### src/rtl/uart_verici_pkg.sv
// Shared constants for the UART transmitter and the future receiver:
// state encodings, frame width and control-register field positions.
package uart_verici_pkg;

  typedef enum logic [2:0] {
    UART_TX_BOSTA  = 3'd0,
    UART_TX_BASLA  = 3'd1,
    UART_TX_VERI   = 3'd2,
    UART_TX_PARITE = 3'd3,
    UART_TX_DUR    = 3'd4
  } uart_tx_durum_e;

  localparam int unsigned UART_VERI_BIT = 8;

  // Control register layout in uart_denetleyicisi
  localparam int unsigned CTRL_TX_EN_BIT      = 0;
  localparam int unsigned CTRL_PARITE_EN_BIT  = 1;
  localparam int unsigned CTRL_PARITE_TEK_BIT = 2;
  localparam int unsigned CTRL_DUR_IKI_BIT    = 3;
  localparam int unsigned CTRL_BOLUCU_LSB     = 16;
  localparam int unsigned CTRL_BOLUCU_MSB     = 31;

endpackage

### src/rtl/uart_baud_sayaci.sv
// Bit-period counter: load latches the period and restarts at 0, wrap pulses
// in the last cycle of each period. Shared with the receiver.
module uart_baud_sayaci #(
  parameter int unsigned BOLUCU_BIT = 16
) (
  input  logic                  clk_i,
  input  logic                  rstn_i,
  input  logic                  yukle_i,
  input  logic                  temizle_i,
  input  logic [BOLUCU_BIT-1:0] bolucu_i,
  input  logic                  sayim_en_i,
  output logic                  sarma_o
);

  logic [BOLUCU_BIT-1:0] son_q;
  logic [BOLUCU_BIT-1:0] sayac_q;

  assign sarma_o = sayim_en_i && (sayac_q == son_q);

  always_ff @(posedge clk_i or negedge rstn_i) begin
    if (!rstn_i) begin
      son_q   <= '0;
      sayac_q <= '0;
    end else if (yukle_i) begin
      // Divider values 0 and 1 both mean a one-cycle bit
      son_q   <= (bolucu_i == '0) ? '0 : bolucu_i - BOLUCU_BIT'(1);
      sayac_q <= '0;
    end else if (temizle_i || sarma_o) begin
      sayac_q <= '0;
    end else if (sayim_en_i) begin
      sayac_q <= sayac_q + BOLUCU_BIT'(1);
    end
  end

endmodule

### src/rtl/uart_verici.sv
// UART transmitter: accepts one byte per valid/ready handshake and sends
// start, 8 data bits LSB-first, optional parity and 1 or 2 stop bits.
module uart_verici
  import uart_verici_pkg::*;
#(
  parameter int unsigned VERI_BIT   = UART_VERI_BIT,
  parameter int unsigned BOLUCU_BIT = 16
) (
  input  logic                  clk_i,
  input  logic                  rstn_i,
  input  logic [VERI_BIT-1:0]   veri_i,
  input  logic                  gecerli_i,
  output logic                  hazir_o,
  input  logic                  tx_en_i,
  input  logic [BOLUCU_BIT-1:0] bolucu_i,
  input  logic                  parite_en_i,
  input  logic                  parite_tek_i,
  input  logic                  dur_iki_i,
  output logic                  tx_o,
  output logic                  mesgul_o,
  output logic                  tamam_o
);

  localparam int unsigned IDX_W = $clog2(VERI_BIT);

  uart_tx_durum_e      durum_q, durum_d;
  logic [VERI_BIT-1:0] kaydirma_q, kaydirma_d;
  logic [IDX_W-1:0]    idx_q, idx_d;
  logic                parite_en_q, parite_en_d;
  logic                parite_bit_q, parite_bit_d;
  logic                dur_iki_q, dur_iki_d;
  logic                tx_q, tx_d;
  logic                baslat_q;
  logic                sarma, kabul, son_dur;

  uart_baud_sayaci #(
    .BOLUCU_BIT(BOLUCU_BIT)
  ) u_baud (
    .clk_i     (clk_i),
    .rstn_i    (rstn_i),
    .yukle_i   (kabul),
    .temizle_i (durum_d == UART_TX_BOSTA),
    .bolucu_i  (bolucu_i),
    .sayim_en_i(durum_q != UART_TX_BOSTA),
    .sarma_o   (sarma)
  );

  assign son_dur  = (durum_q == UART_TX_DUR) && sarma && (idx_q == IDX_W'(dur_iki_q));
  // baslat_q keeps ready low until the first clock after reset release
  assign hazir_o  = tx_en_i && baslat_q && ((durum_q == UART_TX_BOSTA) || son_dur);
  assign kabul    = gecerli_i && hazir_o;
  assign tamam_o  = son_dur;
  assign mesgul_o = (durum_q != UART_TX_BOSTA);
  assign tx_o     = tx_q;

  always_comb begin
    durum_d      = durum_q;
    kaydirma_d   = kaydirma_q;
    idx_d        = idx_q;
    parite_en_d  = parite_en_q;
    parite_bit_d = parite_bit_q;
    dur_iki_d    = dur_iki_q;
    unique case (durum_q)
      UART_TX_BOSTA: ;
      UART_TX_BASLA: begin
        if (sarma) begin
          durum_d = UART_TX_VERI;
          idx_d   = '0;
        end
      end
      UART_TX_VERI: begin
        if (sarma) begin
          kaydirma_d = kaydirma_q >> 1;
          idx_d      = idx_q + IDX_W'(1);
          if (idx_q == IDX_W'(VERI_BIT - 1)) begin
            durum_d = parite_en_q ? UART_TX_PARITE : UART_TX_DUR;
            idx_d   = '0;
          end
        end
      end
      UART_TX_PARITE: begin
        if (sarma) begin
          durum_d = UART_TX_DUR;
          idx_d   = '0;
        end
      end
      UART_TX_DUR: begin
        if (sarma) begin
          if (idx_q == IDX_W'(dur_iki_q)) durum_d = UART_TX_BOSTA;
          else                            idx_d   = idx_q + IDX_W'(1);
        end
      end
      default: durum_d = UART_TX_BOSTA;
    endcase
    if (kabul) begin
      durum_d      = UART_TX_BASLA;
      kaydirma_d   = veri_i;
      idx_d        = '0;
      parite_en_d  = parite_en_i;
      parite_bit_d = (^veri_i) ^ parite_tek_i;
      dur_iki_d    = dur_iki_i;
    end
  end

  // Line level is registered from the next state so tx_o never glitches
  always_comb begin
    tx_d = 1'b1;
    unique case (durum_d)
      UART_TX_BOSTA:  tx_d = 1'b1;
      UART_TX_BASLA:  tx_d = 1'b0;
      UART_TX_VERI:   tx_d = kaydirma_d[0];
      UART_TX_PARITE: tx_d = parite_bit_d;
      UART_TX_DUR:    tx_d = 1'b1;
      default:        tx_d = 1'b1;
    endcase
  end

  always_ff @(posedge clk_i or negedge rstn_i) begin
    if (!rstn_i) begin
      durum_q      <= UART_TX_BOSTA;
      kaydirma_q   <= '0;
      idx_q        <= '0;
      parite_en_q  <= 1'b0;
      parite_bit_q <= 1'b0;
      dur_iki_q    <= 1'b0;
      tx_q         <= 1'b1;
      baslat_q     <= 1'b0;
    end else begin
      durum_q      <= durum_d;
      kaydirma_q   <= kaydirma_d;
      idx_q        <= idx_d;
      parite_en_q  <= parite_en_d;
      parite_bit_q <= parite_bit_d;
      dur_iki_q    <= dur_iki_d;
      tx_q         <= tx_d;
      baslat_q     <= 1'b1;
    end
  end

endmodule

### config.mk
export PLATFORM = ihp-sg13g2
export DESIGN_NAME = uart_verici
export DESIGN_NICKNAME = d
export VERILOG_FILES = /design/src/rtl/uart_verici_pkg.sv /design/src/rtl/uart_baud_sayaci.sv /design/src/rtl/uart_verici.sv
export SDC_FILE = /design/constraint.sdc
export NUM_CORES = 1
export LEC_CHECK = 0
export BUFFER_PORTS_ARGS = -buffer_cell sg13g2_buf_2
export CAP_MARGIN = 20
export CORE_MARGIN = 20
export CORE_UTILIZATION = 28
export CTS_CLUSTER_SIZE = 6
export DETAILED_ROUTE_END_ITERATION = 12
export PLACE_DENSITY_LB_ADDON = 0.3
export SETUP_SLACK_MARGIN = 0.5
export SLEW_MARGIN = 20
export SYNTH_ARGS = -nofsm -noshare
export SYNTH_HDL_FRONTEND = slang
export SYNTH_SLANG_ARGS = --single-unit
### constraint.sdc
create_clock -name clk_i -period 4 [get_ports clk_i]
set_clock_uncertainty 0.15 [all_clocks]
set_input_delay 0.8 -clock clk_i [delete_from_list [all_inputs] [get_ports clk_i]]
set_output_delay 0.8 -clock clk_i [all_outputs]
set_load 0.1 [all_outputs]
## Yosys cells after proc, flatten, opt, wreduce, memory -nomap -nowiden

Index checks and enable logic that the tools add are counted.
W data, S select, Z words.

| word-level totals | value |
|---|---|
| ROM bits | 0 |
| bits of input ports | 31 |
| memories | 0 |
| logic and storage cells | 74 |
| bits in registers | 51 |
| memory bits (writable) | 0 |
| latch bits | 0 |

| operators by class | value |
|---|---|
| bitwise operators | 1 |
| multipliers | 0 |
| magnitude comparators | 0 |
| div/mod/pow operators | 0 |
| shifts and indexed selects | 0 |
| reductions and logical operators | 20 |
| multiplexer cells | 25 |
| equality and inequality tests | 14 |
| $add $sub $neg | 3 |

Operators by type and width:

| cell | count |
|---|---|
| $mux W16 | 4 |
| $mux W3 | 14 |
| $mux W8 | 3 |
| $add A16 B1 Y16 const B | 1 |
| $eq A16 B16 Y1 | 1 |
| $logic_not A16 Y1 | 1 |
| $sub A16 B1 Y16 const B | 1 |
| $pmux W3 S5 | 1 |
| $eq A3 B2 Y1 const B | 4 |
| $ne A3 B3 Y1 const B | 3 |
| $pmux W3 S3 | 1 |
| $reduce_xor A8 Y1 | 1 |
| $eq A3 B1 Y1 const B | 2 |
| $eq A3 B3 Y1 const B | 2 |
| $logic_and A1 B1 Y1 | 6 |
| $logic_not A3 Y1 | 2 |
| $reduce_bool A3 Y1 | 2 |
| $reduce_and A5 Y1 | 1 |
| $reduce_bool A2 Y1 | 2 |
| $reduce_bool A4 Y1 | 1 |
| $add A3 B1 Y3 const B | 1 |
| $eq A3 B1 Y1 | 1 |
| $ne A3 B1 Y1 const B | 1 |
| $pmux W1 S3 | 1 |
| other kinds (5) | 6 |

## Logic depth before layout (Yosys ltp)

Gate-level depths: netlist of run 1.

| logic depth | value |
|---|---|
| word-level depth | 12 |
| depth in mapped cells | 9 |

## Hierarchy

Synthesis of run 1 repeated with hierarchy kept, for this count alone.

| unflattened totals | value |
|---|---|
| cells, all modules | 329 |
| area total of the unflattened synthesis | 5393.9 um^2 |

Modules (own cells, without submodules):

| module | area each (um^2) | times used | cells an instance |
|---|---|---|---|
| uart_baud_sayaci | 3293.1 | 1 | 199 |
| uart_verici | 2100.8 | 1 | 130 |

## Worst setup path after synthesis of run 1

No wires, ideal clock.

| timing path | value |
|---|---|
| path kind | reg-to-output |
| start point | register u_baud.sayac_q[0] |
| end point | output hazir_o |
| path buffers | 0 |
| setup slack | 1476 ps |
| stages on the path, launching flop included | 6 |
| data arrival time | 1574 ps |
| cells stage by stage | dfrbpq_1 xnor2_1 nand4_1 nor4_2 nand2_2 a21oi_1 |

| on the way | value |
|---|---|
| word-level cells in the longest chain between the ends | 6 |

RTL lines:

| element | RTL line | RTL |
|---|---|---|
| start, declared | uart_baud_sayaci.sv:16 | `logic [BOLUCU_BIT-1:0] sayac_q;` |
| start signal, assigned | uart_baud_sayaci.sv:31 | `sayac_q <= sayac_q + BOLUCU_BIT'(1);` |
| $eq A16 B16 Y1 | uart_baud_sayaci.sv:18 | `assign sarma_o = sayim_en_i && (sayac_q == son_q);` |
| $logic_and A1 B1 Y1 | uart_baud_sayaci.sv:18 |  |
| $logic_and A1 B1 Y1 (2 in series) | uart_verici.sv:48 | `assign son_dur = (durum_q == UART_TX_DUR) && sarma && (idx_q == IDX_W'(dur_iki_q));` |
| $logic_or A1 B1 Y1 | uart_verici.sv:50 | `assign hazir_o = tx_en_i && baslat_q && ((durum_q == UART_TX_BOSTA) \|\| son_dur);` |
| $logic_and A1 B1 Y1 | uart_verici.sv:50 |  |
| end, declared | uart_verici.sv:13 | `output logic hazir_o,` |

No other way between the ends.

## Worst setup path after layout of run 1

Same ends and word-level chain as after synthesis.

==> results of run 1 <==
[layer usage]
metal	global-route usage (%)	wire [µm]
Metal2	9.73	4560
Metal3	6.36	3800
Metal4	0	78
Metal5	0	6
[cells by family after synthesis]
kind of cell	after synthesis	share of synthesized area (%)
XOR/XNOR	49	14.0
flip-flops	51	49.1
buffers and inverters	22	4.77
AO/OA/AOI/OAI	51	10.3
AND/OR/NAND/NOR	107	19.6
other	1	0.143
multiplexers	6	2.17
[sequential cells by signal, summed over array words and instances, names as in the netlist]
| register | flops |
|---|---|
| u_baud.sayac_q | 16 |
| u_baud.son_q | 16 |
| kaydirma_q | 8 |
| durum_q | 3 |
| idx_q | 3 |
| baslat_q | 1 |
| dur_iki_q | 1 |
| parite_bit_q | 1 |
| parite_en_q | 1 |
| tx_o | 1 |
[layout by cell type, fill, tap and decap left out, drive strengths merged, types with 3 or more instances in the layout]
| cell | count |
|---|---|
| buf | 60 |
| dfrbpq | 51 |
| xnor2 | 33 |
| o21ai | 30 |
| nor2 | 25 |
| nand2 | 20 |
| inv | 18 |
| xor2 | 16 |
| nand2b | 12 |
| nor3 | 11 |
| a21o | 10 |
| and2 | 9 |
| nand4 | 7 |
| nor2b | 7 |
| a22oi | 7 |
| nand3 | 7 |
| mux2 | 6 |
| nor4 | 4 |
| and4 | 3 |
| a21oi | 3 |
[per-stage QoR]
| step | setup slack (ns) | cells | power (mW) | hold WS [ns] |
|---|---|---|---|---|
| final | 1.57 | 343 | 0.904 | 0.135 |
| after global routing | 1.41 | 343 | 0.929 | 0.155 |
| after CTS | 1.52 | 343 | 0.908 | 0.141 |
| after detailed placement | 1.55 | 329 | 0.715 | 0.126 |
| after global placement | 1.61 | 329 | 0.715 | 0.126 |
| after floorplan | 1.48 | 287 | 0.691 | 0.110 |
[worst reg2reg max path, stage delays in order (launching register included)]
cell and delay [ns]:
dfrbpq_1 0.27, xnor2_1 0.14, nand4_1 0.14, nor4_2 0.23
buf_1 0.20, mux2_2 0.23, a21o_1 0.17, buf_1 0.18
buf_1 0.20, nor2_1 0.08
[final cells by class]
cell class	count	area (µm²)
Multi-Input combinational cell	213	2340
Sequential cell	51	2500
Timing Repair Buffer	51	432
Inverter	13	70.8
Clock buffer	9	131
Tie cell	1	7.26
Clock inverter	5	27.2
Fill cell	1151	11800
[power breakdown]
group          internal, mW  switching [mW]  total [mW]
logic                0.0172          0.0196      0.0369
clock network        0.0867           0.112       0.199
registers             0.668        0.000151       0.668
total                 0.772           0.132       0.904
[worst max path at each step]
stage	startpoint	end	slack (ns)	cells after the start
floorplan	u_baud.sayac_q[0]	hazir_o	1.48	5
global placement	bolucu_i[0]	u_baud.son_q[1]	1.61	8
detailed placement	bolucu_i[0]	u_baud.son_q[11]	1.55	8
CTS	u_baud.sayac_q[0]	hazir_o	1.52	6
global route	u_baud.sayac_q[1]	hazir_o	1.41	6
finish	u_baud.sayac_q[0]	hazir_o	1.57	6
==> metrics.txt, run 1 <==
status=completed; Yosys top cell area share=49.1%; Min-Delay Endpoint=parite_bit_q; Buffers & Inverters on Critical Path=1; grt ovf=0; drt drc=0; RSZ-0062 raised after global routing=no; Die Width=175 µm; clock buffer depth=2; Data required, critical path=3.05 ns; H-Tree Level Count=3; average size of a mapped cell=17.7 µm²; drt total wl=8450 µm; GP Congestion=0.519; placed cell area=0.00535 mm²; sequential area share after synthesis=49.1%; measured slew at the worst slew-check pin=0.257 ns; core region area=0.0173 mm²; critical path class=flop to output pin; mapped cell area=0.00509 mm²; Crit path max-delay family=simple AND/OR/NAND/NOR gates; commonest cells in the netlist=dfrbpq_1, xnor2_1, o21ai_1; PostCTS Resize Cnt=0; area added between synthesis and finish=8.19%; Final Setup Violations=0; Worst-path clk slew=0.05 ns; DRT Pass-1 Iters=4; CP endpoint kind=output pin; Core Rows=34; r2r setup slk=1.89 ns; port bufs=34; Tcrit/Tclk final=60.8%; reg-to-reg endpoint=u_baud.sayac_q[5]; Well Taps=0; starting density of the core=29.5%; area leader, netlist=dfrbpq_1; number of global-route vias before repair=2197; Max Cap Viol=0; Post-CTS Hold Fix Bufs=0; setup TNS=0 ns; largest fanout on the critical path=6; num ports=35; minimum clock period=2.43 ns; power per standard cell area=164 mW/mm²; Synth area leaders=dfrbpq_1, xnor2_1, o21ai_1, xor2_1, nand2_1; WL per Instance=24.6 µm; final hold violations=0; Clock Tree Root=buf_4; cells along the critical path=xnor2_1, nand4_1, nor4_2, nand2_2, a21oi_1, buf_2; HP Class=flop to flop; Arrival @ worst endpoint=1.48 ns; Final ANT Viol Nets=0; Fmax=411 MHz; cts bufs inserted=9; Inserted Diodes=0; hold_sp=parite_bit_q; largest net degree at the start of global routing=9; Die Ht=175 µm; share of layout cells above drive strength 1=17.5%; Setup crit start kind=flop; Yosys cell types=33; RR Startpoint=u_baud.sayac_q[0]; Syn Inst Count=287; Die Area=0.0306 mm²; Max-Slew Margin vs Limit=89.8%; first-pass GRT wire length=13700 µm; max-fanout violation count=0; Via density=5.98; cell with the most instances after synthesis=dfrbpq_1; nets=371; worst r2r path cells=9; post-route core utilization=31.9%; yosys warns=1; Seq cells post-synth=51; clk sink count=51; GRT Total Usage=3.93%; VDD IR max=0.860 mV; vias=2051; Static Leakage=753 nW; Max Slew Vio Count=0; initial antenna violation count=0; Min-Delay Path Depth=2; Worst path max stage delay=0.27 ns; worst skew pair latency=0.24 ns; Synthesized Nets=318; Synth Flop Type=dfrbpq_1; CTS tree=built; Final Instance Area=0.00551 mm²; Post-DP HPWL=6750 µm; DRT iter0 DRCs=65; # Post-CTS Setup Buffers=0; CP max stage cell=dfrbpq_1
(Power assumes the default switching activity.)
==> run 2: changes to the inputs <==
==> constraint.sdc (replaced) <==
create_clock -name clk_i -period 2.4 [get_ports clk_i]
set_clock_uncertainty 0.15 [all_clocks]
set_input_delay 0.48 -clock clk_i [delete_from_list [all_inputs] [get_ports clk_i]]
set_output_delay 0.48 -clock clk_i [all_outputs]
set_load 0.1 [all_outputs]
==> run 2 against run 1 <==
Wire length rose by 6.6%. Register-to-register slack worse by 1.3 ns. Non-clock buffer count is 19 higher. Via count up 2.3%. Count of clock-buffer cells in the layout unchanged. Clock power is 67% higher. Cell area grew 5.7%. First-iteration DRC count rose by 110%. Largest cell class unchanged. Largest power group unchanged.
==> metrics.txt, run 2 (synthesis results as in run 1) <==
Max-Slew Margin vs Limit=89.9%; vias=2098; CP max stage cell=nor4_2; Reg power frac=73.8%; cts bufs inserted=9; first-pass GRT wire length=14000 µm; CP endpoint kind=output pin; Fmax=522 MHz; power per standard cell area=260 mW/mm²; Final ANT Viol Nets=0; starting density of the core=29.5%; Die Area=0.0306 mm²; placed cell area=0.00540 mm²; Clock Tree Root=buf_4; DRT iter0 DRCs=138; worst skew pair latency=0.24 ns; HP Class=flop to flop; Worst-path clk slew=0.05 ns; Largest regs=u_baud.sayac_q (16), u_baud.son_q (16), kaydirma_q (8); largest fanout on the critical path=3; Comb pwr share=4.1%; Final Non-Filler Cells=362; H-Tree Level Count=3; r2r setup slk=0.56 ns; critical path class=flop to output pin; drt drc=0; core region area=0.0173 mm²; Die Width=175 µm; clk sink count=51; Via density=5.80; VDD IR max=0.985 mV; Arrival @ worst endpoint=1.29 ns; Pint=1.29 mW; num ports=35; Static Leakage=739 nW; GRT Total Usage=4.05%; Core Rows=34; DP Cell Count=331; Post-DP HPWL=7030 µm; Final Instance Area=0.00582 mm²; Crit path max-delay family=simple AND/OR/NAND/NOR gates; CTS tree=built; Setup crit start kind=flop; largest net degree at the start of global routing=9; WL per Instance=24.9 µm; Final Setup Violations=0; cells along the critical path=xnor2_1, nand4_1, nor4_2, nand2_2, a21oi_2, buf_8; max-fanout violation count=0; measured slew at the worst slew-check pin=0.252 ns; share of layout cells above drive strength 1=25.7%; grt ovf=0; DRT Pass-1 Iters=4; Max Slew Vio Count=0; Max Cap Viol=0; Buffers & Inverters on Critical Path=1; Well Taps=0; switching part of the total=14.7%; Worst path max stage delay=0.24 ns; total power=1.51 mW; clock buffer depth=2; initial antenna violation count=0; number of global-route vias before repair=2175; most common cell after layout, fill and taps aside=dfrbpq_1; final hold violations=0; most frequent cells in the layout=dfrbpq_1, xnor2_1, buf_2, o21ai_1, buf_1; Tcrit/Tclk final=79.8%; Die Ht=175 µm; drt total wl=9000 µm; nets=390; GP Congestion=0.521; port bufs=34; area added between synthesis and finish=14.4%; status=completed; Inserted Diodes=0; switching power=0.222 mW; Clk pwr share=22.0%; setup TNS=0 ns; minimum clock period=1.92 ns; RSZ-0062 raised after global routing=yes; Data required, critical path=1.77 ns
[run 2: changes by cell type in the layout (fill, tap and decap cells not counted), sizes merged]
cell  before  now
buf       60   79
[run 2: cell type report]
type                    count  area, µm²
clock buffers               9        131
clock inverters             5       27.2
fillers                  1140      11400
inverters                  13       70.8
multi-input cells         213       2370
flip-flops and latches     51       2530
tie cells                   1       7.26
repair buffers             70        686
[run 2: stage by stage]
step	util [%]	setup WS (ns)	hold WS (ns)
global placement	31.3	0.334	0.124
finish	33.7	0.484	0.140
detailed placement	31.3	0.256	0.125
global route	33.7	0.361	0.158
CTS	32.7	0.446	0.140
floorplan	-	0.500	0.110
[run 2: power by group through the flow]
| stage | registers (mW) | logic (mW) | clock network, mW |
|---|---|---|---|
| 5_1_grt | 1.11 | 0.0693 | 0.373 |
| 3_5_place_dp | 1.13 | 0.0624 | 0 |
| 2_1_floorplan | 1.13 | 0.0220 | 0 |
| 6_report | 1.12 | 0.0625 | 0.333 |
| 4_1_cts | 1.11 | 0.0627 | 0.347 |
| 3_3_place_gp | 1.13 | 0.0627 | 0 |
[run 2: repair_timing]
item	4_1_cts	5_1_grt
hold buffers	0	0
cloned	0	0
resized for setup	16	17
pin swaps	6	8
setup buffers	4	13
setup endpoints to repair	15	36
[run 2: worst register-to-register path: stages (launching register included)]
cell and delay, ns:
dfrbpq_2 0.21, xnor2_1 0.10, nand4_1 0.17, nor4_2 0.24, nand2_2 0.13, buf_4 0.11, buf_8 0.07, a21o_2 0.18
buf_8 0.11, nor3_1 0.16, a21o_1 0.11
[run 2: layer usage]
layer / routed length (µm) / global-route usage [%] / up-vias
Metal3: 3850 / 6.40 / 21
Metal5: 0 / 0 / -
Metal2: 5070 / 10.3 / 916
Metal1: - / - / 1161
Metal4: 80 / 0 / 0
[run 2: worst paths after layout]
kind | from | cells past startpoint | to
max in group asynchronous | rstn_i | 3 | u_baud.son_q[12]
min in group asynchronous | rstn_i | 1 | u_baud.sayac_q[10]
min reg2reg | parite_bit_q | 2 | parite_bit_q
max | u_baud.sayac_q[5] | 6 | hazir_o
min | parite_bit_q | 2 | parite_bit_q
max reg2reg | u_baud.sayac_q[5] | 10 | u_baud.son_q[4]
==> run 3: changes to the inputs <==
--- a/config.mk
+++ b/config.mk
@@ -5,6 +5,7 @@
 export SDC_FILE = /design/constraint.sdc
 export NUM_CORES = 1
 export LEC_CHECK = 0
+export ABC_AREA = 1
 export BUFFER_PORTS_ARGS = -buffer_cell sg13g2_buf_2
 export CAP_MARGIN = 20
 export CORE_MARGIN = 20
==> constraint.sdc (replaced) <==
create_clock -name clk_i -period 1.75 [get_ports clk_i]
set_clock_uncertainty 0.15 [all_clocks]
set_input_delay 0.35 -clock clk_i [delete_from_list [all_inputs] [get_ports clk_i]]
set_output_delay 0.35 -clock clk_i [all_outputs]
set_load 0.1 [all_outputs]
==> run 3 against run 2 <==
Non-clock buffer count is 62 higher. Total power is 78% higher. The flow now finishes with violations (setup timing). Area after synthesis rose by 4.1%. Register-to-register slack worse by 0.66 ns. Critical path depth up 11.
==> metrics.txt, run 3 <==
HP Class=primary input to flop; Metal4 WL post-DR=211 µm; cts bufs inserted=9; measured slew at the worst slew-check pin=0.323 ns; Tcrit/Tclk final=106%; GP Congestion=0.506; largest net degree at the start of global routing=9; placed cell area=0.00608 mm²; Via density=5.24; Synth Flop Type=dfrbpq_1; largest fanout on the critical path=8; Reg power frac=67.2%; Static Leakage=727 nW; Clock Tree Root=buf_4; vias=2711; CP max stage cell=dfrbpq_2; Die Ht=178 µm; DRT Pass-1 Iters=4; pre-CTS WS=-0.109 ns; critical path class=flop to flop; average size of a mapped cell=14.1 µm²; Largest regs=u_baud.sayac_q (16), u_baud.son_q (16), kaydirma_q (8); area leader, netlist=dfrbpq_1; initial antenna violation count=0; power per standard cell area=376 mW/mm²; Worst path max stage delay=0.20 ns; total power=2.69 mW; Synth area leaders=dfrbpq_1, nand2_1, xnor2_1, nor2_1, inv_1; core region area=0.0182 mm²; status=finished with violations; setup TNS=-2.97 ns; Pint=2.16 mW; starting density of the core=29.2%; RSZ-0062 raised after global routing=yes; WL per Instance=20.6 µm; Max Slew Vio Count=0; Max-Slew Margin vs Limit=87.1%; worst skew pair latency=0.24 ns; num ports=35; Die Area=0.0315 mm²; Arrival @ worst endpoint=1.83 ns; CP endpoint kind=flop; Comb pwr share=14.8%; number of global-route vias before repair=2804; Yosys cell types=27; VDD IR max=4.74 mV; Worst-path clk slew=0.05 ns; Fmax=540 MHz; switching part of the total=19.7%; area added between synthesis and finish=34.9%; share of layout cells above drive strength 1=35.2%; Inserted Diodes=0; drt drc=0; Final Setup Violations=46; most frequent CP cell=buf_1; Clk pwr share=18.0%; drt total wl=10700 µm; violated checks=setup timing; Die Width=178 µm; Metal3 wire len=4690 µm; Max Cap Viol=0; most frequent cells in the layout=buf_1, nand2_1, buf_2, inv_1, nor2_2; H-Tree Level Count=3; first-pass GRT wire length=17100 µm; mapped cell area=0.00530 mm²; port bufs=34; Yosys top cell area share=47.1%; DRT iter0 DRCs=68; grt ovf=0; Metal2 WL=5770 µm; Final Instance Area=0.00715 mm²; cells along the critical path=nor2b_1, nor2_2, nand2_2, nor2_2, nand2_2, nor2_2, nand3_1, nand2_2, buf_1, buf_1, buf_1, buf_1, nand3_1, buf_8, buf_2, buf_8, mux2_1; slack of the critical path=-0.103 ns; Setup crit start kind=flop; Post-DP HPWL=7790 µm; switching power=0.530 mW; most common cell after layout, fill and taps aside=buf_1; Well Taps=0; final hold violations=0; clk sink count=51; Final ANT Viol Nets=0; Seq cells post-synth=51; CTS tree=built; yosys warns=1; sequential area share after synthesis=47.1%; Data required, critical path=1.73 ns; GRT Total Usage=4.77%; Core Rows=35; minimum clock period=1.85 ns; cell with the most instances after synthesis=nand2_1; commonest cells in the netlist=nand2_1, dfrbpq_1, inv_1; nets=543; Synthesized Nets=408; Syn Inst Count=377; max-fanout violation count=0; clock buffer depth=2
-- run 3: changes by cell type after synthesis, sizes merged, moves of 3 or more --
cell | before | now
nand2 | 20 | 95
inv | 13 | 47
nor2 | 25 | 48
a21oi | 3 | 16
o21ai | 30 | 17
xor2 | 16 | 6
a21o | 10 | 1
nand3 | 7 | 15
and2 | 9 | 2
xnor2 | 33 | 27
mux2 | 6 | 2
nor3 | 11 | 7
and4 | 3 | 0
nor4 | 4 | 1
-- run 3: per-layer routing --
| metal | vias up | track usage (%) | share of wire (%) |
|---|---|---|---|
| Metal2 | 1169 | 12.2 | 54 |
| Metal4 | 0 | 0 | 2.0 |
| Metal3 | 38 | 7.45 | 44 |
| Metal5 | - | 0 | 0 |
| Metal1 | 1504 | - | - |
-- run 3: logic make-up after synthesis --
logic type / count (synthesis) / share of synthesized area [%]
multiplexers: 2 / 0.685
other: 1 / 0.137
AO/OA/AOI/OAI: 40 / 7.12
buffers and inverters: 55 / 6.13
flip-flops: 51 / 47.1
AND/OR/NAND/NOR: 195 / 29.8
XOR/XNOR: 33 / 9.04
-- run 3: power by group through the flow --
stage	logic (mW)	clock network [mW]	registers (mW)
2_1_floorplan	0.206	0	1.80
3_3_place_gp	0.300	0	1.82
3_5_place_dp	0.306	0	1.82
4_1_cts	0.370	0.500	1.80
5_1_grt	0.443	0.548	1.81
6_report	0.399	0.483	1.80
-- run 3: timing repair --
item / CTS / global route
endpoints found under the hold margin: 0 / 0
gates cloned: 0 / 0
setup buffers: 39 / 7
setup endpoints to repair: 53 / 53
resized for setup: 75 / 44
pin swaps: 18 / 21
hold buffers: 0 / 0
-- run 3: final timing paths --
kind | startpoint | endpoint | slack (ns) | depth (start not counted)
setup reg to reg | u_baud.sayac_q[1] | dur_iki_q | -0.10 | 17
hold reg to reg | u_baud.son_q[6] | u_baud.son_q[6] | 0.15 | 2
setup / recovery | u_baud.sayac_q[1] | dur_iki_q | -0.10 | 17
hold / removal | veri_i[7] | kaydirma_q[7] | 0.14 | 3
min in group asynchronous | rstn_i | u_baud.son_q[13] | 0.21 | 1
max in group asynchronous | rstn_i | durum_q[1] | 0.83 | 3
-- run 3: through the flow --
step	instances	hold slack [ns]	utilization, %
4_1_cts	510	0.128	37.7
5_1_grt	517	0.125	39.4
6_report	517	0.144	39.4
3_5_place_dp	455	0.123	33.5
2_1_floorplan	377	0.110	-
3_3_place_gp	455	0.118	33.5
-- run 3: area by class of cell --
class,count,area [µm²]
repair buffers,132,1400
clock inverters,5,27.2
clock buffers,11,145
multi-input cells,270,2740
flip-flops and latches,51,2540
fillers,1166,11000
tie cells,1,7.26
inverters,47,292
-- run 3: critical path: cells and delay by family, from the launching register on --
| kind | cells | cell delay (ns) |
|---|---|---|
| DFF | 1 | 0.20 |
| and+or+nand+nor | 9 | 0.70 |
| buffers and inverters | 7 | 0.56 |
| muxes | 1 | 0.12 |
